This run uses the ASAP7 PDK with modified .lib files. The gates' delay, capacitance and power values were changed, so the results differ from those of the original ASAP7. The other PDK files (.lef, .gds, wire RC) are unchanged.

===== src/rtl/vector_mem_access.sv =====
// Purpose: memory-stage sequencer that issues scalar loads/stores as 1 beat and vector ones as 4 consecutive 32-bit beats.
// Latency: a request accepted in cycle T issues beats from T+1 and reaches RESP one cycle after its last acked beat.
// Backpressure: each beat is held until mem_ack; o_stall freezes upstream from acceptance until the RESP cycle.
module vector_mem_access (
  input  logic         i_clk,
  input  logic         i_rst,
  input  logic         i_rmem,
  input  logic         i_wmem,
  input  logic         i_vf,
  input  logic [31:0]  i_addr,
  input  logic [127:0] i_wdata,
  input  logic [3:0]   i_dest,
  input  logic         i_flush,
  output logic         o_mem_req,
  output logic         o_mem_we,
  output logic [31:0]  o_mem_addr,
  output logic [31:0]  o_mem_wdata,
  input  logic         i_mem_ack,
  input  logic [31:0]  i_mem_rdata,
  output logic         o_stall,
  output logic         o_wb_valid,
  output logic         o_wb_vf,
  output logic [3:0]   o_wb_dest,
  output logic [127:0] o_wb_data
);

  typedef enum logic [1:0] {
    S_IDLE = 2'd0,
    S_BEAT = 2'd1,
    S_RESP = 2'd2
  } state_t;

  state_t         r_state;
  state_t         w_state_nxt;

  logic [1:0]     r_idx;
  logic [1:0]     r_last;
  logic [31:0]    r_base;
  logic [127:0]   r_wdata;
  logic           r_vf;
  logic [3:0]     r_dest;
  logic           r_op_st;
  logic           r_kill;
  logic [127:0]   r_buf;

  logic           r_wb_valid;
  logic           r_wb_vf;
  logic [3:0]     r_wb_dest;
  logic [127:0]   r_wb_data;

  logic           w_start;
  logic           w_beat_done;
  logic           w_last_done;
  logic [127:0]   w_buf_upd;
  logic [127:0]   w_wb_data;

  // A new instruction is only taken in IDLE, and a jump-taken flush kills it before any traffic.
  assign w_start     = (i_rmem | i_wmem) & ~i_flush;
  assign w_beat_done = (r_state == S_BEAT) & i_mem_ack;
  assign w_last_done = w_beat_done & (r_idx == r_last);

  // Load buffer with the lane of the current beat replaced by the returning read data.
  always_comb begin
    w_buf_upd = r_buf;
    w_buf_upd[{r_idx, 5'b00000} +: 32] = i_mem_rdata;
  end

  // Scalar loads only return lane 0; upper lanes are zero-filled.
  assign w_wb_data = r_vf ? w_buf_upd : {96'h0, w_buf_upd[31:0]};

  // Stall is the only combinational output; forced low while reset is asserted.
  assign o_stall = i_rst & (((r_state == S_IDLE) & w_start) | (r_state == S_BEAT));

  // State register.
  always_ff @(posedge i_clk or negedge i_rst) begin
    if (!i_rst) begin
      r_state <= S_IDLE;
    end else begin
      r_state <= w_state_nxt;
    end
  end

  // Next-state logic and memory-port decode from the registered beat context.
  always_comb begin
    w_state_nxt = r_state;
    o_mem_req   = 1'b0;
    o_mem_we    = 1'b0;
    o_mem_addr  = 32'h0;
    o_mem_wdata = 32'h0;
    case (r_state)
      S_IDLE: begin
        if (w_start) begin
          w_state_nxt = S_BEAT;
        end
      end
      S_BEAT: begin
        o_mem_req   = 1'b1;
        o_mem_we    = r_op_st;
        // Beat address wraps modulo 2^32 naturally through the 32-bit add.
        o_mem_addr  = r_base + {28'h0, r_idx, 2'b00};
        o_mem_wdata = r_wdata[{r_idx, 5'b00000} +: 32];
        if (w_last_done) begin
          w_state_nxt = S_RESP;
        end
      end
      S_RESP: begin
        w_state_nxt = S_IDLE;
      end
      default: begin
        w_state_nxt = S_IDLE;
      end
    endcase
  end

  // Capture the request on acceptance, then advance the beat index and fill the load buffer on each ack.
  always_ff @(posedge i_clk or negedge i_rst) begin
    if (!i_rst) begin
      r_idx   <= 2'd0;
      r_last  <= 2'd0;
      r_base  <= 32'h0;
      r_wdata <= 128'h0;
      r_vf    <= 1'b0;
      r_dest  <= 4'h0;
      r_op_st <= 1'b0;
      r_buf   <= 128'h0;
    end else begin
      case (r_state)
        S_IDLE: begin
          if (w_start) begin
            r_base  <= i_addr & 32'hFFFF_FFFC;
            r_wdata <= i_wdata;
            r_vf    <= i_vf;
            r_dest  <= i_dest;
            r_op_st <= i_wmem;
            r_idx   <= 2'd0;
            r_last  <= i_vf ? 2'd3 : 2'd0;
            r_buf   <= 128'h0;
          end
        end
        S_BEAT: begin
          if (i_mem_ack) begin
            if (!r_op_st) begin
              r_buf <= w_buf_upd;
            end
            if (r_idx != r_last) begin
              r_idx <= r_idx + 2'd1;
            end
          end
        end
        default: begin
        end
      endcase
    end
  end

  // Kill flag: a flush while the access is in flight lets the beats finish but drops the writeback.
  // A flush arriving in RESP has nothing left to suppress, since the flag clears as IDLE is entered.
  always_ff @(posedge i_clk or negedge i_rst) begin
    if (!i_rst) begin
      r_kill <= 1'b0;
    end else if (r_state == S_RESP) begin
      r_kill <= 1'b0;
    end else if ((r_state == S_BEAT) && i_flush) begin
      r_kill <= 1'b1;
    end
  end

  // Writeback registers load as the final load beat completes, so the one-cycle strobe lands in RESP;
  // a flush in that same final beat cycle still counts as a kill.
  always_ff @(posedge i_clk or negedge i_rst) begin
    if (!i_rst) begin
      r_wb_valid <= 1'b0;
      r_wb_vf    <= 1'b0;
      r_wb_dest  <= 4'h0;
      r_wb_data  <= 128'h0;
    end else begin
      r_wb_valid <= 1'b0;
      if (w_last_done && !r_op_st && !r_kill && !i_flush) begin
        r_wb_valid <= 1'b1;
        r_wb_vf    <= r_vf;
        r_wb_dest  <= r_dest;
        r_wb_data  <= w_wb_data;
      end
    end
  end

  assign o_wb_valid = r_wb_valid;
  assign o_wb_vf    = r_wb_vf;
  assign o_wb_dest  = r_wb_dest;
  assign o_wb_data  = r_wb_data;

endmodule

===== config.mk =====
export PLATFORM = asap7
export DESIGN_NAME = vector_mem_access
export DESIGN_NICKNAME = d
export VERILOG_FILES = /design/src/rtl/vector_mem_access.sv
export SDC_FILE = /design/constraint.sdc
export NUM_CORES = 1
export LEC_CHECK = 0
export ABC_CLOCK_PERIOD_IN_PS = 520
export BC_NLDM_LIB_FILES = /design/modified/asap7sc7p5t_AO_RVT_FF_nldm_211120.lib /design/modified/asap7sc7p5t_INVBUF_RVT_FF_nldm_220122.lib /design/modified/asap7sc7p5t_OA_RVT_FF_nldm_211120.lib /design/modified/asap7sc7p5t_SIMPLE_RVT_FF_nldm_211120.lib /design/modified/asap7sc7p5t_SEQ_RVT_FF_nldm_220123.lib
export BUFFER_PORTS_ARGS = -buffer_cell BUFx2_ASAP7_75t_R
export CAP_MARGIN = 20
export CORE_UTILIZATION = 60
export CORNER = BC
export CTS_BUF_LIST = BUFx8_ASAP7_75t_R
export CTS_CLUSTER_SIZE = 12
export DETAILED_ROUTE_END_ITERATION = 12
export GPL_TIMING_DRIVEN = 0
export PLACE_DENSITY_LB_ADDON = 0.12
export SLEW_MARGIN = 15
export SYNTH_ARGS = -nofsm -noshare
export SYNTH_HDL_FRONTEND = slang
export SYNTH_SLANG_ARGS = --single-unit

===== constraint.sdc =====
# times in ps, capacitances in fF
create_clock -name i_clk -period 520 [get_ports i_clk]
set_input_delay 26 -clock i_clk [delete_from_list [all_inputs] [get_ports i_clk]]
set_output_delay 26 -clock i_clk [all_outputs]
set_load 3 [all_outputs]

===== asap7_excerpts/config.mk =====
# From asap7/config.mk (excerpt)
# A value set with ?= is a default, which the design's own settings replace.
export DONT_USE_CELLS          = *x1p*_ASAP7* *xp*_ASAP7*
export DONT_USE_CELLS          += SDF* ICG*
export IO_PLACER_H             ?= M4
export IO_PLACER_V             ?= M5
export MIN_ROUTING_LAYER       ?= M2
export MIN_CLK_ROUTING_LAYER   ?= M4
export MAX_ROUTING_LAYER       ?= M7

===== asap7_excerpts/tech.lef =====
# From asap7/lef/asap7_tech_1x_201209.lef (excerpt)
LAYER M2
  TYPE ROUTING ;
  DIRECTION HORIZONTAL ;
  WIDTH 0.018 ;
  PITCH 0.045 0.036 ;
END M2
LAYER M3
  TYPE ROUTING ;
  DIRECTION VERTICAL ;
  PITCH 0.036 ;
  WIDTH 0.018 ;
END M3
LAYER M4
  TYPE ROUTING ;
  DIRECTION HORIZONTAL ;
  PITCH 0.048 ;
  WIDTH 0.024 ;
END M4
LAYER M5
  TYPE ROUTING ;
  DIRECTION VERTICAL ;
  PITCH 0.048 ;
  WIDTH 0.024 ;
END M5
LAYER M6
  TYPE ROUTING ;
  DIRECTION HORIZONTAL ;
  PITCH 0.064 ;
  WIDTH 0.032 ;
END M6
LAYER M7
  TYPE ROUTING ;
  DIRECTION VERTICAL ;
  PITCH 0.064 ;
  WIDTH 0.032 ;
  TYPE ROUTING ;
  DIRECTION VERTICAL ;
END M7
# From asap7/lef/asap7sc7p5t_28_R_1x_220121a.lef (excerpt)
SITE asap7sc7p5t
  CLASS CORE ;
  SIZE 0.054 BY 0.270 ;
END asap7sc7p5t

===== asap7_excerpts/setRC.tcl =====
# From asap7/setRC.tcl (excerpt)
# Resistance in kohm and capacitance in fF, per um of wire. Final timing uses extracted values instead.
set_layer_rc -layer M2 -resistance 4.62311E-02 -capacitance 1.84542E-01
set_layer_rc -layer M3 -resistance 3.63251E-02 -capacitance 1.53955E-01
set_layer_rc -layer M4 -resistance 2.03083E-02 -capacitance 1.89434E-01
set_layer_rc -layer M5 -resistance 1.93005E-02 -capacitance 1.71593E-01
set_layer_rc -layer M6 -resistance 1.18619E-02 -capacitance 1.76146E-01
set_layer_rc -layer M7 -resistance 1.25311E-02 -capacitance 1.47030E-01
set_wire_rc -signal -resistance 3.23151E-02 -capacitance 1.73323E-01
set_wire_rc -clock -resistance 5.13971E-02 -capacitance 1.44549E-01

===== asap7_excerpts/modified/cells.lib =====
/* modified .lib: these are not the original PDK's values */
/* An excerpt, not the whole library; the values are the modified ones that the flow read. It holds,
   for a selection of cell families, the type with the most total area after synthesis (run 1). It
   also covers part of the worst setup path after layout (run 1). Some of that path's arcs have
   their delay table, with only the index points near the path's slews and loads. Where several
   tables fit an arc's edges, the slowest sets its delay; tables that set no delay on this path are
   left out. Further tables are examples, with their first few index points only. Units and nominal
   conditions, the same in each file, are given once. Other cells, attributes and tables are
   omitted. */
/* /design/modified/asap7sc7p5t_AO_RVT_FF_nldm_211120.lib (modified) */
library (asap7sc7p5t_AO_RVT_FF_nldm_211120) {
  delay_model : table_lookup;
  capacitive_load_unit (1,ff);
  leakage_power_unit : "1pW";
  time_unit : "1ps";
  voltage_unit : "1V";
  input_threshold_pct_fall : 50;
  input_threshold_pct_rise : 50;
  nom_voltage : 0.77;
  output_threshold_pct_fall : 50;
  output_threshold_pct_rise : 50;
  slew_lower_threshold_pct_fall : 10;
  slew_lower_threshold_pct_rise : 10;
  slew_upper_threshold_pct_fall : 90;
  slew_upper_threshold_pct_rise : 90;
  lu_table_template (delay_template_7x7_x1) {
    variable_1 : input_net_transition;
    variable_2 : total_output_net_capacitance;
  }
  power_lut_template (power_template_7x7_x1) {
    variable_1 : input_transition_time;
    variable_2 : total_output_net_capacitance;
  }
  cell (AO21x1_ASAP7_75t_R) {
    area : 0.08748;
    leakage_power () {
      value : 92.6771;
    }
    pin (Y) {
      direction : output;
      function : "(A1 * A2) + (B)";
      timing () {
        related_pin : "A1";
        timing_sense : positive_unate;
        timing_type : combinational;
        cell_rise (delay_template_7x7_x1) {
          index_1 ("5, 10");
          index_2 ("0.72, 1.44, 2.88");
          values ( \
            "12.4286, 14.7214, 18.8281", \
            "13.3135, 15.6101, 19.7114" \
          );
        }
      }
      internal_power () {
        related_pin : "B";
        when : "(!A1 * !A2)";
        rise_power (power_template_7x7_x1) {
          index_1 ("5, 10, 20");
          index_2 ("0.72, 1.44, 2.88");
          values ( \
            "0.0772291, 0.0808623, 0.0840131", \
            "0.0735208, 0.0765105, 0.0797717", \
            "0.0713496, 0.0740596, 0.0775037" \
          );
        }
      }
    }
    pin (A1) {
      direction : input;
      capacitance : 0.477406;
    }
    pin (A2) {
      direction : input;
      capacitance : 0.488313;
    }
    pin (B) {
      direction : input;
      capacitance : 0.488537;
    }
  }
}
/* /design/modified/asap7sc7p5t_INVBUF_RVT_FF_nldm_220122.lib (modified) */
library (asap7sc7p5t_INVBUF_RVT_FF_nldm_211120) {
  lu_table_template (delay_template_7x7_x1) {
    variable_1 : input_net_transition;
    variable_2 : total_output_net_capacitance;
  }
  cell (BUFx2_ASAP7_75t_R) {
    area : 0.0729;
    leakage_power () {
      value : 82.6297;
    }
    pin (Y) {
      direction : output;
      function : "A";
    }
    pin (A) {
      direction : input;
      capacitance : 0.444322;
    }
  }
  cell (BUFx6f_ASAP7_75t_R) {
    area : 0.1458;
    pin (Y) {
      direction : output;
      function : "A";
      timing () {
        related_pin : "A";
        timing_sense : positive_unate;
        timing_type : combinational;
        cell_rise (delay_template_7x7_x1) {
          index_1 ("5, 10, 20");
          index_2 ("2.88, 5.76, 11.52");
          values ( \
            "10.1734, 11.7193, 14.3924", \
            "11.6072, 13.1452, 15.7951", \
            "13.9143, 15.4701, 18.1315" \
          );
        }
      }
    }
    pin (A) {
      direction : input;
      capacitance : 1.02653;
    }
  }
  cell (INVx1_ASAP7_75t_R) {
    area : 0.04374;
    leakage_power () {
      value : 52.1859;
    }
    pin (Y) {
      direction : output;
      function : "!A";
      timing () {
        related_pin : "A";
        timing_sense : negative_unate;
        timing_type : combinational;
        cell_rise (delay_template_7x7_x1) {
          index_1 ("20, 40");
          index_2 ("1.44, 2.88, 5.76");
          values ( \
            "12.7101, 17.6817, 26.0457", \
            "16.9248, 23.5848, 33.6695" \
          );
        }
      }
    }
    pin (A) {
      direction : input;
      capacitance : 0.546973;
    }
  }
}
/* /design/modified/asap7sc7p5t_OA_RVT_FF_nldm_211120.lib (modified) */
library (asap7sc7p5t_OA_RVT_FF_nldm_211120) {
  lu_table_template (delay_template_7x7_x1) {
    variable_1 : input_net_transition;
    variable_2 : total_output_net_capacitance;
  }
  cell (OA211x2_ASAP7_75t_R) {
    area : 0.11664;
    pin (Y) {
      direction : output;
      function : "(A1 * B * C) + (A2 * B * C)";
      timing () {
        related_pin : "A2";
        timing_sense : positive_unate;
        timing_type : combinational;
        cell_rise (delay_template_7x7_x1) {
          index_1 ("5, 10, 20");
          index_2 ("1.44, 2.88, 5.76");
          values ( \
            "15.1289, 17.453, 21.267", \
            "16.0903, 18.379, 22.2022", \
            "18.3562, 20.6294, 24.4257" \
          );
        }
      }
    }
    pin (A1) {
      direction : input;
      capacitance : 0.378816;
    }
    pin (A2) {
      direction : input;
      capacitance : 0.399293;
    }
    pin (B) {
      direction : input;
      capacitance : 0.305912;
    }
    pin (C) {
      direction : input;
      capacitance : 0.313083;
    }
  }
  cell (OAI21x1_ASAP7_75t_R) {
    area : 0.11664;
    leakage_power () {
      value : 76.9227;
    }
    pin (Y) {
      direction : output;
      function : "(!A1 * !A2) + (!B)";
    }
    pin (A1) {
      direction : input;
      capacitance : 0.867447;
    }
    pin (A2) {
      direction : input;
      capacitance : 0.755244;
    }
    pin (B) {
      direction : input;
      capacitance : 0.965223;
    }
  }
}
/* /design/modified/asap7sc7p5t_SIMPLE_RVT_FF_nldm_211120.lib (modified) */
library (asap7sc7p5t_SIMPLE_RVT_FF_nldm_250407) {
  lu_table_template (delay_template_7x7) {
    variable_1 : input_net_transition;
    variable_2 : total_output_net_capacitance;
  }
  power_lut_template (power_template_7x7) {
    variable_1 : input_transition_time;
    variable_2 : total_output_net_capacitance;
  }
  cell (AND2x2_ASAP7_75t_R) {
    area : 0.08748;
    cell_leakage_power : 167.243;
    leakage_power () {
      value : 167.243;
    }
    pin (Y) {
      direction : output;
      function : "(A * B)";
      timing () {
        related_pin : "A";
        timing_sense : positive_unate;
        timing_type : combinational;
        cell_rise (delay_template_7x7) {
          index_1 ("5, 10, 20");
          index_2 ("1.44, 2.88, 5.76");
          values ( \
            "12.6074, 14.7662, 18.4901", \
            "13.4489, 15.6056, 19.3246", \
            "14.9508, 17.1189, 20.8489" \
          );
        }
      }
    }
    pin (A) {
      direction : input;
      capacitance : 0.475043;
    }
    pin (B) {
      direction : input;
      capacitance : 0.484689;
    }
  }
  cell (FAx1_ASAP7_75t_R) {
    area : 0.20412;
    cell_leakage_power : 142.521;
    leakage_power () {
      value : 142.521;
    }
    pin (CON) {
      direction : output;
      function : "(!A * !B) + (!A * !CI) + (!B * !CI)";
      timing () {
        related_pin : "A";
        timing_sense : negative_unate;
        timing_type : combinational;
        when : "(!B * CI)";
        cell_fall (delay_template_7x7) {
          index_1 ("20, 40");
          index_2 ("1.44, 2.88, 5.76");
          values ( \
            "12.5311, 16.7887, 25.251", \
            "14.791, 19.4712, 28.1142" \
          );
        }
      }
    }
    pin (SN) {
      direction : output;
      function : "(A * B * !CI) + (A * !B * CI) + (!A * B * CI) + (!A * !B * !CI)";
    }
    pin (A) {
      direction : input;
      capacitance : 1.49159;
    }
    pin (B) {
      direction : input;
      capacitance : 1.63665;
    }
    pin (CI) {
      direction : input;
      capacitance : 1.20544;
    }
  }
  cell (NAND2x1_ASAP7_75t_R) {
    area : 0.08748;
    cell_leakage_power : 101.502;
    leakage_power () {
      value : 101.502;
    }
    pin (Y) {
      direction : output;
      function : "(!A) + (!B)";
      timing () {
        related_pin : "A";
        timing_sense : negative_unate;
        timing_type : combinational;
        cell_rise (delay_template_7x7) {
          index_1 ("5, 10, 20");
          index_2 ("0.72, 1.44, 2.88");
          values ( \
            "5.19581, 6.53732, 9.14503", \
            "6.29397, 7.64349, 10.269", \
            "8.23718, 9.8429, 12.5719" \
          );
        }
      }
    }
    pin (A) {
      direction : input;
      capacitance : 1.06819;
    }
    pin (B) {
      direction : input;
      capacitance : 1.06974;
    }
  }
  cell (NOR2x1_ASAP7_75t_R) {
    area : 0.08748;
    cell_leakage_power : 83.9474;
    leakage_power () {
      value : 83.9474;
    }
    pin (Y) {
      direction : output;
      function : "(!A * !B)";
      internal_power () {
        related_pin : "B";
        rise_power (power_template_7x7) {
          index_1 ("5, 10");
          index_2 ("0.72, 1.44, 2.88");
          values ( \
            "0.477877, 0.488921, 0.497803", \
            "0.465598, 0.474757, 0.486827" \
          );
        }
      }
    }
    pin (A) {
      direction : input;
      capacitance : 0.882446;
    }
    pin (B) {
      direction : input;
      capacitance : 0.894394;
    }
  }
  cell (NOR3x1_ASAP7_75t_R) {
    area : 0.16038;
    pin (Y) {
      direction : output;
      function : "(!A * !B * !C)";
      timing () {
        related_pin : "C";
        timing_sense : negative_unate;
        timing_type : combinational;
        cell_rise (delay_template_7x7) {
          index_1 ("20, 40");
          index_2 ("1.44, 2.88");
          values ( \
            "14.3212, 18.5715", \
            "16.6654, 21.386" \
          );
        }
      }
    }
    pin (A) {
      direction : input;
      capacitance : 1.16254;
    }
    pin (B) {
      direction : input;
      capacitance : 1.13116;
    }
    pin (C) {
      direction : input;
      capacitance : 1.09933;
    }
  }
  cell (OR3x1_ASAP7_75t_R) {
    area : 0.08748;
    pin (Y) {
      direction : output;
      function : "(A) + (B) + (C)";
      timing () {
        related_pin : "C";
        timing_sense : positive_unate;
        timing_type : combinational;
        cell_fall (delay_template_7x7) {
          index_1 ("10, 20, 40, 80");
          index_2 ("0.72, 1.44");
          values ( \
            "15.887, 17.8629", \
            "17.1981, 19.1649", \
            "19.1625, 21.1942", \
            "22.229, 24.3438" \
          );
        }
      }
    }
    pin (A) {
      direction : input;
      capacitance : 0.477197;
    }
    pin (B) {
      direction : input;
      capacitance : 0.447627;
    }
    pin (C) {
      direction : input;
      capacitance : 0.471776;
    }
  }
  cell (OR4x1_ASAP7_75t_R) {
    area : 0.10206;
    cell_leakage_power : 81.9481;
    leakage_power () {
      value : 81.9481;
    }
    pin (Y) {
      direction : output;
      function : "(A) + (B) + (C) + (D)";
    }
    pin (A) {
      direction : input;
      capacitance : 0.479559;
    }
    pin (B) {
      direction : input;
      capacitance : 0.447961;
    }
    pin (C) {
      direction : input;
      capacitance : 0.447004;
    }
    pin (D) {
      direction : input;
      capacitance : 0.460223;
    }
  }
  cell (TIEHIx1_ASAP7_75t_R) {
    area : 0.04374;
    cell_leakage_power : 1.54807;
    leakage_power () {
      value : 1.54807;
    }
    pin (H) {
      direction : output;
      function : "1";
    }
  }
  cell (XOR2x2_ASAP7_75t_R) {
    area : 0.16038;
    cell_leakage_power : 222.385;
    leakage_power () {
      value : 222.385;
    }
    pin (Y) {
      direction : output;
      function : "(A * !B) + (!A * B)";
      timing () {
        related_pin : "A";
        timing_sense : non_unate;
        timing_type : combinational;
        cell_rise (delay_template_7x7) {
          index_1 ("5, 10, 20");
          index_2 ("1.44, 2.88");
          values ( \
            "19.2461, 21.4001", \
            "20.4687, 22.6261", \
            "22.5949, 24.7541" \
          );
        }
      }
    }
    pin (A) {
      direction : input;
      capacitance : 0.697078;
    }
    pin (B) {
      direction : input;
      capacitance : 0.757218;
    }
  }
}
/* /design/modified/asap7sc7p5t_SEQ_RVT_FF_nldm_220123.lib (modified) */
library (asap7sc7p5t_SEQ_RVT_FF_nldm_220123) {
  lu_table_template (delay_template_7x7) {
    variable_1 : input_net_transition;
    variable_2 : total_output_net_capacitance;
  }
  power_lut_template (passive_power_template_7x1) {
    variable_1 : input_transition_time;
  }
  cell (DFFASRHQNx1_ASAP7_75t_R) {
    area : 0.37908;
    leakage_power () {
      value : 331.768;
    }
    pin (QN) {
      direction : output;
      function : "IQN";
      timing () {
        related_pin : "CLK";
        timing_sense : non_unate;
        timing_type : rising_edge;
        cell_fall (delay_template_7x7) {
          index_1 ("5, 10, 20");
          index_2 ("2.88, 5.76, 11.52");
          values ( \
            "47.2242, 56.9538, 72.645", \
            "48.7774, 58.5041, 74.1947", \
            "51.6101, 61.3373, 77.0251" \
          );
        }
      }
    }
    pin (CLK) {
      direction : input;
      capacitance : 0.518247;
      internal_power () {
        when : "(!D * !RESETN * !SETN * !QN)";
        rise_power (passive_power_template_7x1) {
          index_1 ("5, 10, 20");
          values ( \
            "0.24084, 0.237355, 0.23398" \
          );
        }
      }
    }
    pin (D) {
      direction : input;
      capacitance : 0.642132;
    }
    pin (RESETN) {
      direction : input;
      capacitance : 0.826996;
    }
    pin (SETN) {
      direction : input;
      capacitance : 1.19939;
    }
    ff (IQN,IQNN) {
      clear : "!SETN";
      clocked_on : "CLK";
      next_state : "!D";
      preset : "!RESETN";
    }
  }
}

(results with the modified .lib)
# Word level (Yosys, flattened, before mapping)
# Index checks and enable logic that the tools add are counted.
[totals]
ff_bits = 433
[op_classes]
add_sub_neg = 3
eq_ne = 9
shift = 3
muxes = 21
bitwise = 8
n_reduce_logical = 14
[op_table]
columns = ["operator", "count"]
rows = [
  ["$mux W128", 4],
  ["$pmux W128 S2", 1],
  ["$bwmux W128", 1],
  ["$shift A32 B9 Y128 const A", 1],
  ["$shiftx A128 B8 Y32", 1],
  ["$shiftx A32 B9 Y128", 1],
  ["$mux W32", 2],
  ["$add A32 B4 Y32", 1],
  ["$mux W2", 6],
  ["$neg A7 Y9", 1],
  ["$ne A2 B2 Y1 const B", 4],
  ["$pmux W2 S2", 2],
  ["$reduce_and A4 Y1", 2],
  ["$and A1 B1 Y1", 5],
  ["$mux W1", 5],
  ["$logic_and A1 B1 Y1", 4],
  ["$reduce_and A2 Y1", 2],
  ["$reduce_bool A2 Y1", 2],
  ["$logic_not A1 Y1", 3],
  ["$add A2 B1 Y2 const B", 1],
  ["$eq A2 B1 Y1 const B", 1],
  ["$eq A2 B2 Y1", 1],
  ["$eq A2 B2 Y1 const B", 1],
  ["$logic_not A2 Y1", 1],
  ["4 further kinds", 5],
]

# Depth between registers and ports, before layout
# Gate-level depths: netlist (run 1).
[logic_depth]
depth_word = 7
ltp_mapped = 11
depth_no_buf = 8

# Worst setup path after synthesis (run 1)
# OpenSTA, ideal clock, no wires.
[synth_path]
path_kind = "flip-flop to output port"
from = "register r_idx[1]"
to = "output o_mem_addr[24]"
arrival_ps = 230.4
required_time_ps = 494.0
path_slack_ps = 263.6
stages_incl_launch_ff = 11
n_path_buf = 3
path_cell_list = "DFFASRHQNx1 -> INVx1 -> BUFx2 -> FAx1 -> OR4x1 -> OR3x1 -> BUFx6f -> OR4x1 -> NOR3x1 -> OA211x2 -> BUFx6f"
[synth_via]
elab_chain_len = 2
[synth_lines]
columns = ["element", "line_no", "source"]
rows = [
  ["from (decl)", "36", "logic [1:0] r_idx;"],
  ["from (signal assigned)", "146", "r_idx <= r_idx + 2'd1;"],
  ["$add A32 B4 Y32", "100", "o_mem_addr = r_base + {28'h0, r_idx, 2'b00};"],
  ["$mux W32", "90", "case (r_state)"],
  ["to (decl)", "16", "output logic [31:0] o_mem_addr,"],
]
# No other way between the ends.

# Worst setup path after layout (run 1)
# Ends and elaborated chain as after synthesis.

# The excerpt's cells in the synthesized netlist (run 1)
[synth_cell_usage]
columns = ["lib_cell", "count", "total_area_um2"]
rows = [
  ["DFFASRHQNx1", 431, 163.383],
  ["NOR2x1", 269, 23.532],
  ["AO21x1", 202, 17.671],
  ["BUFx2", 230, 16.767],
  ["INVx1", 335, 14.653],
  ["OAI21x1", 109, 12.714],
  ["OA211x2", 99, 11.547],
  ["NAND2x1", 112, 9.798],
  ["OR4x1", 74, 7.552],
  ["AND2x2", 71, 6.211],
  ["OR3x1", 46, 4.024],
  ["XOR2x2", 4, 0.642],
  ["BUFx6f", 4, 0.583],
  ["NOR3x1", 2, 0.321],
  ["FAx1", 1, 0.204],
  ["TIEHIx1", 1, 0.044],
  ["types not in the excerpt (18)", 359, 37.514],
  ["all cells", 2349, 327.161],
]

# Slew, load and delay along the final worst setup path (run 1)
# Loads are pin plus wire capacitance. Wire resistance can move a delay away from a plain table lookup.
[layout_launch]
path_kind = "flip-flop to output port"
launch_clock_arrival_ps = 60.3
[layout_path_arcs]
columns = ["lib_cell", "pins", "edge_in_out", "input_wire_delay_ps", "input_slew_ps", "fanout", "load_fF", "cell_delay_ps"]
rows = [
  ["DFFASRHQNx1", "CLK to QN", "rise to fall", 0.0, 9.6, 5, 3.42, 50.3],
  ["INVx1", "A to Y", "fall to rise", 0.2, 30.6, 7, 5.53, 28.9],
  ["BUFx2", "A to Y", "rise to rise", 0.9, 43.5, 10, 7.69, 27.1],
  ["FAx1", "A to CON", "rise to fall", 1.0, 25.3, 4, 3.08, 18.0],
  ["OR4x1", "D to Y", "fall to fall", 0.3, 28.0, 6, 4.62, 31.5],
  ["OR3x1", "C to Y", "fall to fall", 0.2, 24.1, 1, 1.07, 18.6],
  ["BUFx6f", "A to Y", "fall to fall", 0.0, 8.0, 10, 8.36, 13.9],
  ["OR4x1", "D to Y", "fall to fall", 0.2, 10.2, 4, 5.20, 30.5],
  ["NOR3x1", "C to Y", "fall to rise", 1.2, 26.7, 2, 1.85, 16.3],
  ["OA211x2", "A2 to Y", "rise to rise", 0.2, 19.7, 1, 1.13, 17.8],
  ["BUFx6f", "A to Y", "rise to rise", 0.1, 7.4, 1, 1.04, 9.9],
  ["BUFx2", "A to Y", "rise to rise", 0.2, 4.0, 1, 3.22, 13.8],
]
[layout_capture]
arrival_ps = 341.4
required_time_ps = 494.0
path_slack_ps = 152.6

(results with the modified .lib)
==> metrics.txt, run 1 <==
# TYPE chip_impl_metric gauge
chip_impl_metric{name="power_switching",unit="mW"} 2.314
chip_impl_metric{name="core-area",unit="sq um"} 540.4
chip_impl_metric{name="routabilityCongestion",unit=""} 0.5909
chip_impl_metric{name="grt_max_degree",unit=""} 111
chip_impl_metric{name="die_width",unit="um"} 25.35
chip_impl_info{name="critical_path_start_end_classification",value="reg2out"} 1
chip_impl_metric{name="total_power",unit="mW"} 5.883
chip_impl_metric{name="grt_first_pass_wirelength",unit="mm"} 14.58
chip_impl_metric{name="ff2ff_path_depth",unit=""} 9
chip_impl_metric{name="cts_inserted_buffers",unit=""} 60
chip_impl_metric{name="share_comb_of_total_power",unit="%"} 52.1
chip_impl_metric{name="p_per_cell_area",unit="nW/um^2"} 13620
chip_impl_info{name="grt_setup_unrepaired",value="false"} 1
chip_impl_metric{name="cts-root-to-sink-buffers",unit=""} 3
chip_impl_metric{name="fin_crit_sh",unit="%"} 70.66
chip_impl_metric{name="timing_worst_slew_pin_value",unit="ps"} 307.0
chip_impl_metric{name="route.antenna.remaining_nets",unit=""} 0
chip_impl_metric{name="fmax",unit="MHz"} 2722
chip_impl_metric{name="route.vias.total",unit=""} 28760
chip_impl_info{name="cp_startpoint_kind",value="flop"} 1
chip_impl_info{name="outcome",value="complete, no violations"} 1
chip_impl_metric{name="ys.warnings.count",unit=""} 1
chip_impl_metric{name="switching_share",unit="%"} 39.34
chip_impl_metric{name="io_pins",unit=""} 404
chip_impl_metric{name="route.final.wire_length",unit="mm"} 9.602
chip_impl_metric{name="worst-endpoint-required",unit="ps"} 494
chip_impl_metric{name="int_power",unit="mW"} 3.569
chip_impl_metric{name="detail_route.iter0.violations",unit=""} 772
chip_impl_metric{name="design.final.nets",unit=""} 3953
chip_impl_metric{name="die-area",unit="sq um"} 642.6
chip_impl_metric{name="total_global_route_track_usage",unit="%"} 17.80
chip_impl_metric{name="worstPathMaxFanout",unit=""} 10
chip_impl_metric{name="synthCells",unit=""} 2349
chip_impl_metric{name="vdd.ir_drop.worst",unit="V"} 0.003612
chip_impl_metric{name="timing_max_transition_violations_final",unit=""} 0
chip_impl_metric{name="drive_above_1_share",unit="%"} 41.08
chip_impl_info{name="mostFrequentLayoutCell",value="BUFx2_ASAP7_75t_R"} 1
chip_impl_info{name="ctsRootBufferMaster",value="BUFx8_ASAP7_75t_R"} 1
chip_impl_metric{name="synthDistinctLibCells",unit=""} 34
chip_impl_metric{name="floorplan.rows",unit=""} 86
chip_impl_metric{name="detailed_place_hpwl",unit="mm"} 6.259
chip_impl_metric{name="insertion_delay",unit="ps"} 60
chip_impl_metric{name="cts_num_sinks",unit=""} 431
chip_impl_metric{name="post_drt_wl_per_cell",unit="um"} 2.422
chip_impl_info{name="class_of_the_most_critical_hold_timing_path",value="in2reg"} 1
chip_impl_metric{name="pwr-share-seq",unit="%"} 29.4
chip_impl_metric{name="synth_seq_area_share",unit="%"} 49.94
chip_impl_info{name="worst_setup_path_end_kind",value="output port"} 1
chip_impl_metric{name="period_needed",unit="ps"} 367.4
chip_impl_metric{name="clkTransAtPathRegs",unit="ps"} 10
chip_impl_metric{name="port_buffers",unit=""} 367
chip_impl_metric{name="area.growth.synth_to_final",unit="%"} 32.05
chip_impl_metric{name="timing.max_slew.rel_slack",unit="%"} 4.059
chip_impl_info{name="final_cell_mix",value="BUFx2_ASAP7_75t_R, DFFASRHQNx1_ASAP7_75t_R, TIEHIx1_ASAP7_75t_R"} 1
chip_impl_metric{name="diodes_inserted",unit=""} 0
chip_impl_metric{name="first_global_vias",unit=""} 26910
chip_impl_metric{name="cap_violations",unit=""} 0
chip_impl_metric{name="floorplan.initialDensity",unit="%"} 60.54
chip_impl_metric{name="die_h",unit="um"} 25.35
chip_impl_metric{name="power.static_leakage",unit="nW"} 282.9
chip_impl_info{name="clock_tree_from_tritoncts",value="built"} 1
chip_impl_metric{name="setup-tns-final",unit="ps"} 0
chip_impl_metric{name="pwr-share-clk",unit="%"} 18.5
chip_impl_metric{name="final-setup-viol-count",unit=""} 0
chip_impl_metric{name="synth_area",unit="sq um"} 327.2
chip_impl_metric{name="drc_errors",unit=""} 0
chip_impl_metric{name="drt_pass1_iterations",unit=""} 4
chip_impl_metric{name="h_tree_level_count",unit=""} 2
chip_impl_metric{name="clock_skew",unit="ps"} 4.632
chip_impl_metric{name="crit_arrival",unit="ps"} 341
chip_impl_metric{name="min_path_cells",unit=""} 5
chip_impl_metric{name="synth.ff_latch_count",unit=""} 431
chip_impl_metric{name="route.detailed.vias_per_inst",unit=""} 7.254
chip_impl_metric{name="avgSynthCellArea",unit="sq um"} 0.1393
chip_impl_metric{name="hold_viol",unit=""} 0
chip_impl_metric{name="globalRouteOverflowTotal",unit=""} 0
through the flow:
step	util, %	area, sq um	instances	setup WS (ps)	hold WS [ps]
5_1_grt	79.94	432.0	3965	137.3	3.084
2_1_floorplan	-	346.0	2780	263.6	8.927
3_3_place_gp	69.91	377.8	3319	-175.6	34.53
4_1_cts	79.77	431.1	3961	159.7	0.1754
3_5_place_dp	70.20	379.4	3323	225.9	29.64
6_report	79.94	432.0	3965	152.6	4.720
power by group through the flow:
stage / registers, mW / logic [mW] / clock network (mW)
floorplan: 1.66 / 1.99 / 0
global placement: 1.73 / 2.55 / 0
detailed placement: 1.72 / 2.59 / 0
CTS: 1.71 / 2.96 / 1.08
global route: 1.75 / 3.17 / 1.13
finish: 1.73 / 3.06 / 1.09
logic make-up (layout without fill, tap and decap cells):
group	count (synthesis)	after routing	share of synthesized area (%)
DFF	431	431	49.94
adders and majority gates	2	2	0.1025
xor gates and xnor gates	5	5	0.2451
buffers and inverters	679	1692	12.72
AOI/OAI and AO/OA	620	620	20.20
other	2	433	0.02674
and+or+nand+nor	610	610	16.77
worst max-delay path: stages, from the launching register on:
cell,delay (ps)
DFFASRHQNx1_ASAP7_75t_R,50
INVx1_ASAP7_75t_R,29
BUFx2_ASAP7_75t_R,27
FAx1_ASAP7_75t_R,18
OR4x1_ASAP7_75t_R,31
OR3x1_ASAP7_75t_R,19
BUFx6f_ASAP7_75t_R,14
OR4x1_ASAP7_75t_R,30
NOR3x1_ASAP7_75t_R,16
OA211x2_ASAP7_75t_R,18
BUFx6f_ASAP7_75t_R,10
BUFx2_ASAP7_75t_R,14
cells in the mapped netlist, drive strengths merged:
cell       count  area (sq um)
AOI21         35         4.082
NOR3           2        0.3208
NAND2        113         9.944
XOR2           4        0.6415
OA22           2        0.2916
OA21          40         4.082
OAI21        109         12.71
AND3          20         1.750
TIEHI          1       0.04374
INV          337         14.77
BUF          342         26.86
MAJ            1        0.1312
TIELO          1       0.04374
OR4           74         7.552
OR2            9        0.7873
AO21         202         17.67
NAND3          1        0.1604
AND2          71         6.211
DFFASRHQN    431         163.4
OA211         99         11.55
NOR2         269         23.53
FA             1        0.2041
AND4           1        0.1021
XNOR2          1        0.1604
OAI22          2        0.2916
AOI211         2        0.3499
AO32         129         15.05
OR5            4        0.4666
OR3           46         4.024
layout make-up:
class,instances,area [sq um]
plain buffers,342,26.86
tie cells,433,18.94
clock buffers,61,10.67
repair buffers,907,68.06
fillers,2293,108.4
flip-flops and latches,431,163.4
inverters,337,14.77
clock inverters,45,2.245
well taps,172,5.016
multi-input cells,1237,122.1
per-layer routing:
| metal | track usage, % | wire length [um] |
|---|---|---|
| M2 | 36.64 | 2531 |
| M3 | 38.47 | 4917 |
| M4 | 6.938 | 1693 |
| M5 | 5.162 | 458 |
| M6 | 0 | 0 |
| M7 | 0 | 0 |
state kept, by name (all words and copies together), names as in the netlist, 2 cells and up:
register,flops
o_wb_data,128
o_wb_dest,4
r_base,30
r_buf,128
r_dest,4
r_idx,2
r_state,2
r_wdata,128
final timing paths:
check                           startpoint        endpoint  slack (ps)
max                               r_idx[1]  o_mem_addr[24]         153
min                        i_mem_rdata[19]   o_wb_data[51]           5
max reg2reg                       r_idx[0]  o_wb_data[114]         307
min reg2reg                 o_wb_data[117]  o_wb_data[117]          34
max in group asynchronous            i_rst      r_state[1]         315
min in group asynchronous            i_rst   o_wb_data[72]          12
what timing repair did:
action                                 CTS  global route
endpoints found under the hold margin  383             3
setup buffers                            0             0
hold buffers                           532             2
gates resized for setup                  0             0
No activity file was read; power rests on OpenSTA's default activity.
==> run 2: changes to the inputs <==
--- a/config.mk
+++ b/config.mk
@@ -5,11 +5,12 @@
 export SDC_FILE = /design/constraint.sdc
 export NUM_CORES = 1
 export LEC_CHECK = 0
-export ABC_CLOCK_PERIOD_IN_PS = 520
+export ABC_AREA = 1
+export ABC_CLOCK_PERIOD_IN_PS = 330
 export BC_NLDM_LIB_FILES = /design/modified/asap7sc7p5t_AO_RVT_FF_nldm_211120.lib /design/modified/asap7sc7p5t_INVBUF_RVT_FF_nldm_220122.lib /design/modified/asap7sc7p5t_OA_RVT_FF_nldm_211120.lib /design/modified/asap7sc7p5t_SIMPLE_RVT_FF_nldm_211120.lib /design/modified/asap7sc7p5t_SEQ_RVT_FF_nldm_220123.lib
 export BUFFER_PORTS_ARGS = -buffer_cell BUFx2_ASAP7_75t_R
 export CAP_MARGIN = 20
-export CORE_UTILIZATION = 60
+export CORE_UTILIZATION = 54
 export CORNER = BC
 export CTS_BUF_LIST = BUFx8_ASAP7_75t_R
 export CTS_CLUSTER_SIZE = 12
==> constraint.sdc (replaced) <==
# times in ps, capacitances in fF
create_clock -name i_clk -period 330 [get_ports i_clk]
set_input_delay 16.5 -clock i_clk [delete_from_list [all_inputs] [get_ports i_clk]]
set_output_delay 16.5 -clock i_clk [all_outputs]
set_load 3 [all_outputs]
(results with the modified .lib)
==> run 2 against run 1 <==
  * Sequential share of layout area fell by 2.9 points
  * Die area rose by 17%
  * Wire length rose by 10%
  * Power rose by 57%
  * Largest cell class unchanged
==> metrics.txt, run 2 <==
# TYPE chip_impl_metric gauge
chip_impl_info{name="outcome",value="complete, no violations"} 1
chip_impl_info{name="class_of_the_most_critical_hold_timing_path",value="in2reg"} 1
chip_impl_info{name="final_cell_mix",value="BUFx2_ASAP7_75t_R, DFFASRHQNx1_ASAP7_75t_R, TIEHIx1_ASAP7_75t_R"} 1
chip_impl_metric{name="timing_worst_slew_pin_value",unit="ps"} 289.5
chip_impl_metric{name="clock_skew",unit="ps"} 3.612
chip_impl_metric{name="vdd.ir_drop.worst",unit="V"} 0.005780
chip_impl_metric{name="drt_pass1_iterations",unit=""} 4
chip_impl_metric{name="numPlacedInstances",unit=""} 3636
chip_impl_info{name="cell_with_the_most_instances_after_synthesis",value="DFFASRHQNx1_ASAP7_75t_R"} 1
chip_impl_metric{name="design.final.nets",unit=""} 4321
chip_impl_metric{name="grt_max_degree",unit=""} 110
chip_impl_metric{name="synth_top_area_share",unit="%"} 46.61
chip_impl_metric{name="insertion_delay",unit="ps"} 60
chip_impl_metric{name="drive_above_1_share",unit="%"} 37.69
chip_impl_metric{name="h_tree_level_count",unit=""} 2
chip_impl_info{name="mostFrequentLayoutCell",value="BUFx2_ASAP7_75t_R"} 1
chip_impl_metric{name="synthDistinctLibCells",unit=""} 27
chip_impl_info{name="worst_setup_path_end_kind",value="output port"} 1
chip_impl_metric{name="cts_num_sinks",unit=""} 431
chip_impl_metric{name="drc_errors",unit=""} 0
chip_impl_info{name="ctsRootBufferMaster",value="BUFx8_ASAP7_75t_R"} 1
chip_impl_metric{name="worst-endpoint-required",unit="ps"} 314
chip_impl_metric{name="cts_inserted_buffers",unit=""} 61
chip_impl_metric{name="routabilityCongestion",unit=""} 0.5873
chip_impl_metric{name="detail_route.iter0.violations",unit=""} 786
chip_impl_metric{name="io_pins",unit=""} 404
chip_impl_metric{name="synth_area",unit="sq um"} 350.5
chip_impl_metric{name="diodes_inserted",unit=""} 0
chip_impl_metric{name="timing.max_slew.rel_slack",unit="%"} 9.539
chip_impl_info{name="cp_startpoint_kind",value="input port"} 1
chip_impl_metric{name="fin_hold_ws",unit="ps"} 4.195
chip_impl_metric{name="ys.warnings.count",unit=""} 1
chip_impl_metric{name="total_power",unit="mW"} 9.209
chip_impl_metric{name="crit_arrival",unit="ps"} 292
chip_impl_info{name="grt_setup_unrepaired",value="false"} 1
chip_impl_metric{name="cap_violations",unit=""} 0
chip_impl_metric{name="cts-root-to-sink-buffers",unit=""} 3
chip_impl_metric{name="avgSynthCellArea",unit="sq um"} 0.1366
chip_impl_metric{name="power.static_leakage",unit="nW"} 299.2
chip_impl_metric{name="fin_crit_sh",unit="%"} 93.40
chip_impl_metric{name="timing_max_transition_violations_final",unit=""} 0
chip_impl_metric{name="route.vias.total",unit=""} 30910
chip_impl_metric{name="setup-tns-final",unit="ps"} 0
chip_impl_metric{name="first_global_vias",unit=""} 28720
chip_impl_metric{name="die_width",unit="um"} 27.48
chip_impl_info{name="hold_path.startpoint",value="i_mem_rdata[6]"} 1
chip_impl_info{name="r2r_start",value="r_idx[1]"} 1
chip_impl_metric{name="worstPathMaxFanout",unit=""} 107
chip_impl_info{name="critPathLaunch",value="i_rst"} 1
chip_impl_metric{name="placement.setup.worst_slack",unit="ps"} 92.48
chip_impl_metric{name="route.detailed.vias_per_inst",unit=""} 7.035
chip_impl_metric{name="floorplan.initialDensity",unit="%"} 54.30
chip_impl_metric{name="route.final.wire_length",unit="mm"} 10.59
chip_impl_info{name="synthTopCellsByArea",value="DFFASRHQNx1_ASAP7_75t_R, OAI21x1_ASAP7_75t_R, NAND2x1_ASAP7_75t_R"} 1
chip_impl_metric{name="total_global_route_track_usage",unit="%"} 16.63
chip_impl_metric{name="core-area",unit="sq um"} 645.5
chip_impl_metric{name="post-route-worst-setup-slack",unit="ps"} 21.79
chip_impl_metric{name="hold_viol",unit=""} 0
chip_impl_info{name="critical_path_start_end_classification",value="in2out"} 1
chip_impl_metric{name="ys_async_sr_fraction",unit="%"} 100.0
chip_impl_info{name="synth_top_area_cell",value="DFFASRHQNx1_ASAP7_75t_R"} 1
chip_impl_metric{name="synth.ff_latch_count",unit=""} 431
chip_impl_metric{name="n_fill_cell",unit=""} 3130
chip_impl_info{name="clock_tree_from_tritoncts",value="built"} 1
chip_impl_metric{name="globalRouteOverflowTotal",unit=""} 0
chip_impl_metric{name="number_of_buffers_inserted_by_post_cts_setup_repair",unit=""} 0
chip_impl_metric{name="floorplan.rows",unit=""} 94
chip_impl_metric{name="synth_seq_area_share",unit="%"} 46.61
chip_impl_metric{name="route.antenna.remaining_nets",unit=""} 0
chip_impl_metric{name="fmax",unit="MHz"} 3245
chip_impl_metric{name="detailed_place_hpwl",unit="mm"} 6.961
chip_impl_metric{name="final-setup-viol-count",unit=""} 0
chip_impl_metric{name="p_per_cell_area",unit="nW/um^2"} 19680
chip_impl_metric{name="die-area",unit="sq um"} 755.0
chip_impl_metric{name="finish.cell_count_without_fillers",unit=""} 4394
chip_impl_metric{name="area.growth.synth_to_final",unit="%"} 33.51
chip_impl_metric{name="post_drt_wl_per_cell",unit="um"} 2.409
chip_impl_info{name="synth_flop_cell",value="DFFASRHQNx1_ASAP7_75t_R"} 1
chip_impl_metric{name="period_needed",unit="ps"} 308.2
chip_impl_metric{name="grt_first_pass_wirelength",unit="mm"} 15.96
chip_impl_metric{name="synthCells",unit=""} 2566
chip_impl_metric{name="die_h",unit="um"} 27.48
chip_impl_info{name="synth.top_cells.by_count",value="DFFASRHQNx1_ASAP7_75t_R, NAND2x1_ASAP7_75t_R, OAI21x1_ASAP7_75t_R"} 1
chip_impl_metric{name="port_buffers",unit=""} 399
chip_impl_metric{name="clkTransAtPathRegs",unit="ps"} 10
[run 2: cell types whose count changed after synthesis, moves of 38 or more]
cell                 delta
AND2x2_ASAP7_75t_R     +47
NAND2x1_ASAP7_75t_R   +309
OA21x2_ASAP7_75t_R     +75
OA211x2_ASAP7_75t_R    -99
OR4x1_ASAP7_75t_R      -41
BUFx3_ASAP7_75t_R      -95
INVx1_ASAP7_75t_R      +38
AO32x1_ASAP7_75t_R    -129
BUFx2_ASAP7_75t_R      -54
NOR2x1_ASAP7_75t_R    -164
OAI21x1_ASAP7_75t_R   +303
OR3x1_ASAP7_75t_R      -46
AO21x1_ASAP7_75t_R     +44
[run 2: area by class of cell]
class	instances	area [sq um]	area share, %
Clock inverter	42	2.129	0.4549
Inverter	377	16.55	3.536
Tie cell	433	18.94	4.047
Sequential cell	431	163.4	34.91
Clock buffer	62	10.85	2.318
Timing Repair Buffer	1057	78.75	16.83
Multi-Input combinational cell	1566	156.4	33.41
Buffer	190	14.14	3.022
Tap cell	236	6.882	1.471
[run 2: worst max-delay path, stage by stage]
cell                 delay (ps)
BUFx2_ASAP7_75t_R             9
BUFx2_ASAP7_75t_R            11
BUFx2_ASAP7_75t_R            11
BUFx2_ASAP7_75t_R            11
BUFx8_ASAP7_75t_R            16
BUFx24_ASAP7_75t_R           17
BUFx24_ASAP7_75t_R           19
BUFx16f_ASAP7_75t_R          39
OAI21x1_ASAP7_75t_R          14
INVx1_ASAP7_75t_R            11
BUFx2_ASAP7_75t_R            17
[run 2: timing repair]
action | in CTS | in global routing
setup endpoints to repair | 0 | 1
gates resized for setup | 0 | 0
hold endpoints to repair | 543 | 46
hold buffers | 649 | 5
[run 2: cell families after synthesis]
group / Yosys count / share of synthesized area, %
xor gates and xnor gates: 1 / 0.04576
AOI/OAI and AO/OA: 847 / 26.08
other: 2 / 0.02496
and+or+nand+nor: 716 / 18.39
adders and majority gates: 2 / 0.09567
buffers and inverters: 567 / 8.756
DFF: 431 / 46.61
[run 2: power breakdown]
| part | internal (mW) | switching [mW] |
|---|---|---|
| clock | 0.993 | 0.737 |
| combinational | 2.08 | 3.00 |
| sequential | 1.95 | 0.447 |
| total | 5.02 | 4.19 |
[run 2: path summary, 6_finish.rpt]
check	end	slack, ps	depth (start not counted)
setup / recovery	o_stall	22	11
hold / removal	o_wb_data[102]	4	6
setup reg to reg	o_wb_data[123]	97	10
hold reg to reg	r_buf[9]	35	1
max in group asynchronous	r_wdata[44]	153	8
min in group asynchronous	o_wb_data[116]	8	6
[run 2: metal layers]
| layer | GRT usage, % | vias to the layer above | wire (um) |
|---|---|---|---|
| M1 | - | 10850 | - |
| M2 | 34.27 | 16620 | 3048 |
| M3 | 36.53 | 2952 | 5528 |
| M4 | 4.906 | 488 | 1445 |
| M5 | 5.478 | 4 | 563 |
| M6 | 0 | 0 | 0 |
| M7 | 0 | - | 0 |
[run 2: per-stage QoR]
step                      utilization (%)  instance area [sq um]
after global placement              62.79                  405.3
final                               72.50                  468.0
after floorplan                         -                  369.4
after global routing                72.50                  468.0
after detailed placement            63.04                  407.0
after CTS                           72.38                  467.2
==> run 3: changes to the inputs <==
--- a/config.mk
+++ b/config.mk
@@ -10,7 +10,9 @@
 export BC_NLDM_LIB_FILES = /design/modified/asap7sc7p5t_AO_RVT_FF_nldm_211120.lib /design/modified/asap7sc7p5t_INVBUF_RVT_FF_nldm_220122.lib /design/modified/asap7sc7p5t_OA_RVT_FF_nldm_211120.lib /design/modified/asap7sc7p5t_SIMPLE_RVT_FF_nldm_211120.lib /design/modified/asap7sc7p5t_SEQ_RVT_FF_nldm_220123.lib
 export BUFFER_PORTS_ARGS = -buffer_cell BUFx2_ASAP7_75t_R
 export CAP_MARGIN = 20
-export CORE_UTILIZATION = 54
+export CELL_PAD_IN_SITES_DETAIL_PLACEMENT = 0
+export CELL_PAD_IN_SITES_GLOBAL_PLACEMENT = 2
+export CORE_UTILIZATION = 36
 export CORNER = BC
 export CTS_BUF_LIST = BUFx8_ASAP7_75t_R
 export CTS_CLUSTER_SIZE = 12
(results with the modified .lib)
==> run 3 against run 2 <==
  * Fmax rose by 3.1%
  * Global-route usage decreased by 4.9 points
  * Cell area is 0.93% higher
  * Critical path depth unchanged
  * Setup slack improved by 9.2 ps
  * Power increased by 1.6%
  * Combinational power shrank 0.8%
  * Clock-buffer cell count rose by 11
  * Sequential power hardly changed
  * Via count shrank 4.0%
  * Worst hold slack gained 1.4 ps
  * First-iteration DRC count decreased by 46%
  * Critical endpoint unchanged
==> metrics.txt, run 3 (synthesis results as in run 2) <==
# TYPE chip_impl_metric gauge
chip_impl_info{name="outcome",value="complete, no violations"} 1
chip_impl_metric{name="r2r_slack",unit="ps"} 93
chip_impl_metric{name="grt_max_degree",unit=""} 96
chip_impl_metric{name="wl_m2",unit="mm"} 3.911
chip_impl_metric{name="insertion_delay",unit="ps"} 60
chip_impl_metric{name="ff2ff_path_depth",unit=""} 8
chip_impl_metric{name="sequential_cell_area",unit="sq um"} 163.4
chip_impl_info{name="grt_setup_unrepaired",value="false"} 1
chip_impl_metric{name="cts_num_sinks",unit=""} 431
chip_impl_metric{name="cts_inserted_buffers",unit=""} 69
chip_impl_metric{name="detailed_place_hpwl",unit="mm"} 7.750
chip_impl_metric{name="floorplan.initialDensity",unit="%"} 36.23
chip_impl_metric{name="design.final.nets",unit=""} 4336
chip_impl_metric{name="drc_errors",unit=""} 0
chip_impl_metric{name="power.static_leakage",unit="nW"} 301.5
chip_impl_metric{name="timing.max_slew.rel_slack",unit="%"} 14.65
chip_impl_metric{name="first_global_vias",unit=""} 27630
chip_impl_info{name="final_cell_mix",value="BUFx2_ASAP7_75t_R, DFFASRHQNx1_ASAP7_75t_R, TIEHIx1_ASAP7_75t_R"} 1
chip_impl_metric{name="io_pins",unit=""} 404
chip_impl_metric{name="grt_first_pass_wirelength",unit="mm"} 16.06
chip_impl_metric{name="crit_arrival",unit="ps"} 283
chip_impl_metric{name="number_of_buffers_inserted_by_post_cts_setup_repair",unit=""} 0
chip_impl_metric{name="cap_violations",unit=""} 0
chip_impl_metric{name="diodes_inserted",unit=""} 0
chip_impl_metric{name="route.vias.total",unit=""} 29670
chip_impl_metric{name="timing_max_transition_violations_final",unit=""} 0
chip_impl_metric{name="cp.depth",unit=""} 11
chip_impl_info{name="clock_tree_from_tritoncts",value="built"} 1
chip_impl_info{name="r2r_start",value="r_last[0]"} 1
chip_impl_metric{name="placement.setup.worst_slack",unit="ps"} 90.71
chip_impl_metric{name="route.detailed.vias_per_inst",unit=""} 6.643
chip_impl_metric{name="drive_above_1_share",unit="%"} 37.96
chip_impl_info{name="timing.critical_path.cells",value="BUFx2 > BUFx2 > BUFx2 > BUFx8 > BUFx2 > BUFx16f > BUFx16f > BUFx16f > OAI21x1 > INVx1 > BUFx2"} 1
chip_impl_metric{name="post_dp_cell_area",unit="sq um"} 408.6
chip_impl_metric{name="fmax",unit="MHz"} 3344
chip_impl_info{name="ctsRootBufferMaster",value="BUFx8_ASAP7_75t_R"} 1
chip_impl_metric{name="die_h",unit="um"} 33.20
chip_impl_info{name="critical_path_start_end_classification",value="in2out"} 1
chip_impl_metric{name="globalRouteOverflowTotal",unit=""} 0
chip_impl_metric{name="total_global_route_track_usage",unit="%"} 11.72
chip_impl_metric{name="h_tree_level_count",unit=""} 3
chip_impl_metric{name="worstPathMaxFanout",unit=""} 85
chip_impl_info{name="cpMaxStageDelayCell",value="BUFx16f_ASAP7_75t_R"} 1
chip_impl_metric{name="drt_pass1_iterations",unit=""} 4
chip_impl_metric{name="routed_wl_m4",unit="um"} 951
chip_impl_info{name="worst_setup_path_endpoint",value="o_stall"} 1
chip_impl_info{name="timing.critical_path.mode_cell",value="BUFx2_ASAP7_75t_R"} 1
chip_impl_metric{name="cp_num_buf_inv",unit=""} 10
chip_impl_metric{name="worst-endpoint-required",unit="ps"} 314
chip_impl_metric{name="vdd.ir_drop.worst",unit="V"} 0.004533
chip_impl_metric{name="clock_skew",unit="ps"} 3.804
chip_impl_metric{name="port_buffers",unit=""} 399
chip_impl_metric{name="area.growth.synth_to_final",unit="%"} 34.75
chip_impl_metric{name="dr_wl_m3",unit="mm"} 5.784
chip_impl_info{name="worst_setup_path_end_kind",value="output port"} 1
chip_impl_metric{name="post_drt_wl_per_cell",unit="um"} 2.458
chip_impl_metric{name="post_cts.resized_instances",unit=""} 0
chip_impl_metric{name="hold_viol",unit=""} 0
chip_impl_metric{name="die-area",unit="sq um"} 1102
chip_impl_metric{name="p_per_cell_area",unit="nW/um^2"} 19810
chip_impl_metric{name="post-route-worst-setup-slack",unit="ps"} 30.97
chip_impl_metric{name="route.antenna.remaining_nets",unit=""} 0
chip_impl_metric{name="multiInputGateArea",unit="sq um"} 156.4
chip_impl_info{name="mostFrequentLayoutCell",value="BUFx2_ASAP7_75t_R"} 1
chip_impl_metric{name="fin_area",unit="sq um"} 472.3
chip_impl_metric{name="floorplan.rows",unit=""} 115
chip_impl_info{name="reg2reg_to",value="o_wb_data[121]"} 1
chip_impl_metric{name="route.final.wire_length",unit="mm"} 10.98
chip_impl_metric{name="clkTransAtPathRegs",unit="ps"} 9
chip_impl_info{name="critical-path-top-delay-family",value="buffers and inverters"} 1
chip_impl_metric{name="n_fill_cell",unit=""} 5417
chip_impl_metric{name="final_core_util",unit="%"} 48.82
chip_impl_metric{name="routabilityCongestion",unit=""} 0.5625
chip_impl_metric{name="fin_crit_sh",unit="%"} 90.61
chip_impl_metric{name="critPathMaxStageDelay",unit="ps"} 40
chip_impl_metric{name="detail_route.iter0.violations",unit=""} 421
chip_impl_metric{name="cts-root-to-sink-buffers",unit=""} 3
chip_impl_info{name="cp_startpoint_kind",value="input port"} 1
chip_impl_metric{name="core-area",unit="sq um"} 967.5
chip_impl_info{name="class_of_the_most_critical_hold_timing_path",value="in2reg"} 1
chip_impl_metric{name="total_power",unit="mW"} 9.358
chip_impl_metric{name="final-setup-viol-count",unit=""} 0
chip_impl_metric{name="timing_worst_slew_pin_value",unit="ps"} 273.1
chip_impl_metric{name="period_needed",unit="ps"} 299.0
chip_impl_info{name="critPathLaunch",value="i_rst"} 1
chip_impl_metric{name="die_width",unit="um"} 33.20
==> run 3: changes by cell type in the layout (fill, tap and decap cells not counted), sizes merged <==
cell / delta
BUF: +18
INV: +2
==> run 3: routing by layer <==
layer	part of all wire [%]	GRT usage, %
M2	36	25.10
M3	53	26.04
M4	8.7	3.235
M5	3.0	2.447
M6	0	0
M7	0	0
==> run 3: worst min-delay path by stage <==
stage                    start              to  slack, ps  cells past startpoint
5_1_grt         i_mem_rdata[5]      r_buf[101]          2                      6
4_1_cts        i_mem_rdata[31]      r_buf[127]        0.4                      6
3_5_place_dp             i_rst  o_wb_data[112]         27                      2
2_1_floorplan            i_rst    o_wb_data[0]       -0.6                      0
6_report        i_mem_rdata[5]      r_buf[101]          6                      6
3_3_place_gp       i_wdata[22]     r_wdata[22]         28                      2
==> run 3: what timing repair did <==
action	4_1_cts	5_1_grt
endpoints found under the hold margin	522	0
setup endpoints to repair	0	1
hold buffers	657	0
==> run 3: power by group <==
part           leakage (nW)  internal [mW]  switching [mW]
logic                   207           2.08            2.96
clock network          12.3           1.17           0.773
registers              82.4           1.95           0.424
total                   302           5.20            4.16
==> run 3: cell type report <==
| class | instances | area share (%) |
|---|---|---|
| flip-flops and latches | 431 | 34.59 |
| multi-input cells | 1566 | 33.10 |
| repair buffers | 1064 | 16.83 |
| tie cells | 433 | 4.010 |
| inverters | 377 | 3.504 |
| plain buffers | 190 | 2.994 |
| clock buffers | 73 | 2.704 |
| well taps | 288 | 1.778 |
| clock inverters | 44 | 0.4816 |
==> run 3: through the flow <==
stage,hold WS [ps],std cells,setup TNS (ps)
final,5.589,4466,0
after global placement,28.37,3684,-94142
after global routing,2.407,4466,0
after detailed placement,27.39,3689,0
after CTS,0.3792,4463,0
after floorplan,-0.5726,2997,0
==> run 3: tightest hold or removal path: stages <==
cell and delay [ps]:
BUFx2_ASAP7_75t_R 9, BUFx2_ASAP7_75t_R 13, AND2x2_ASAP7_75t_R 12, AO21x1_ASAP7_75t_R 15, NAND2x1_ASAP7_75t_R 6, OAI21x1_ASAP7_75t_R 5
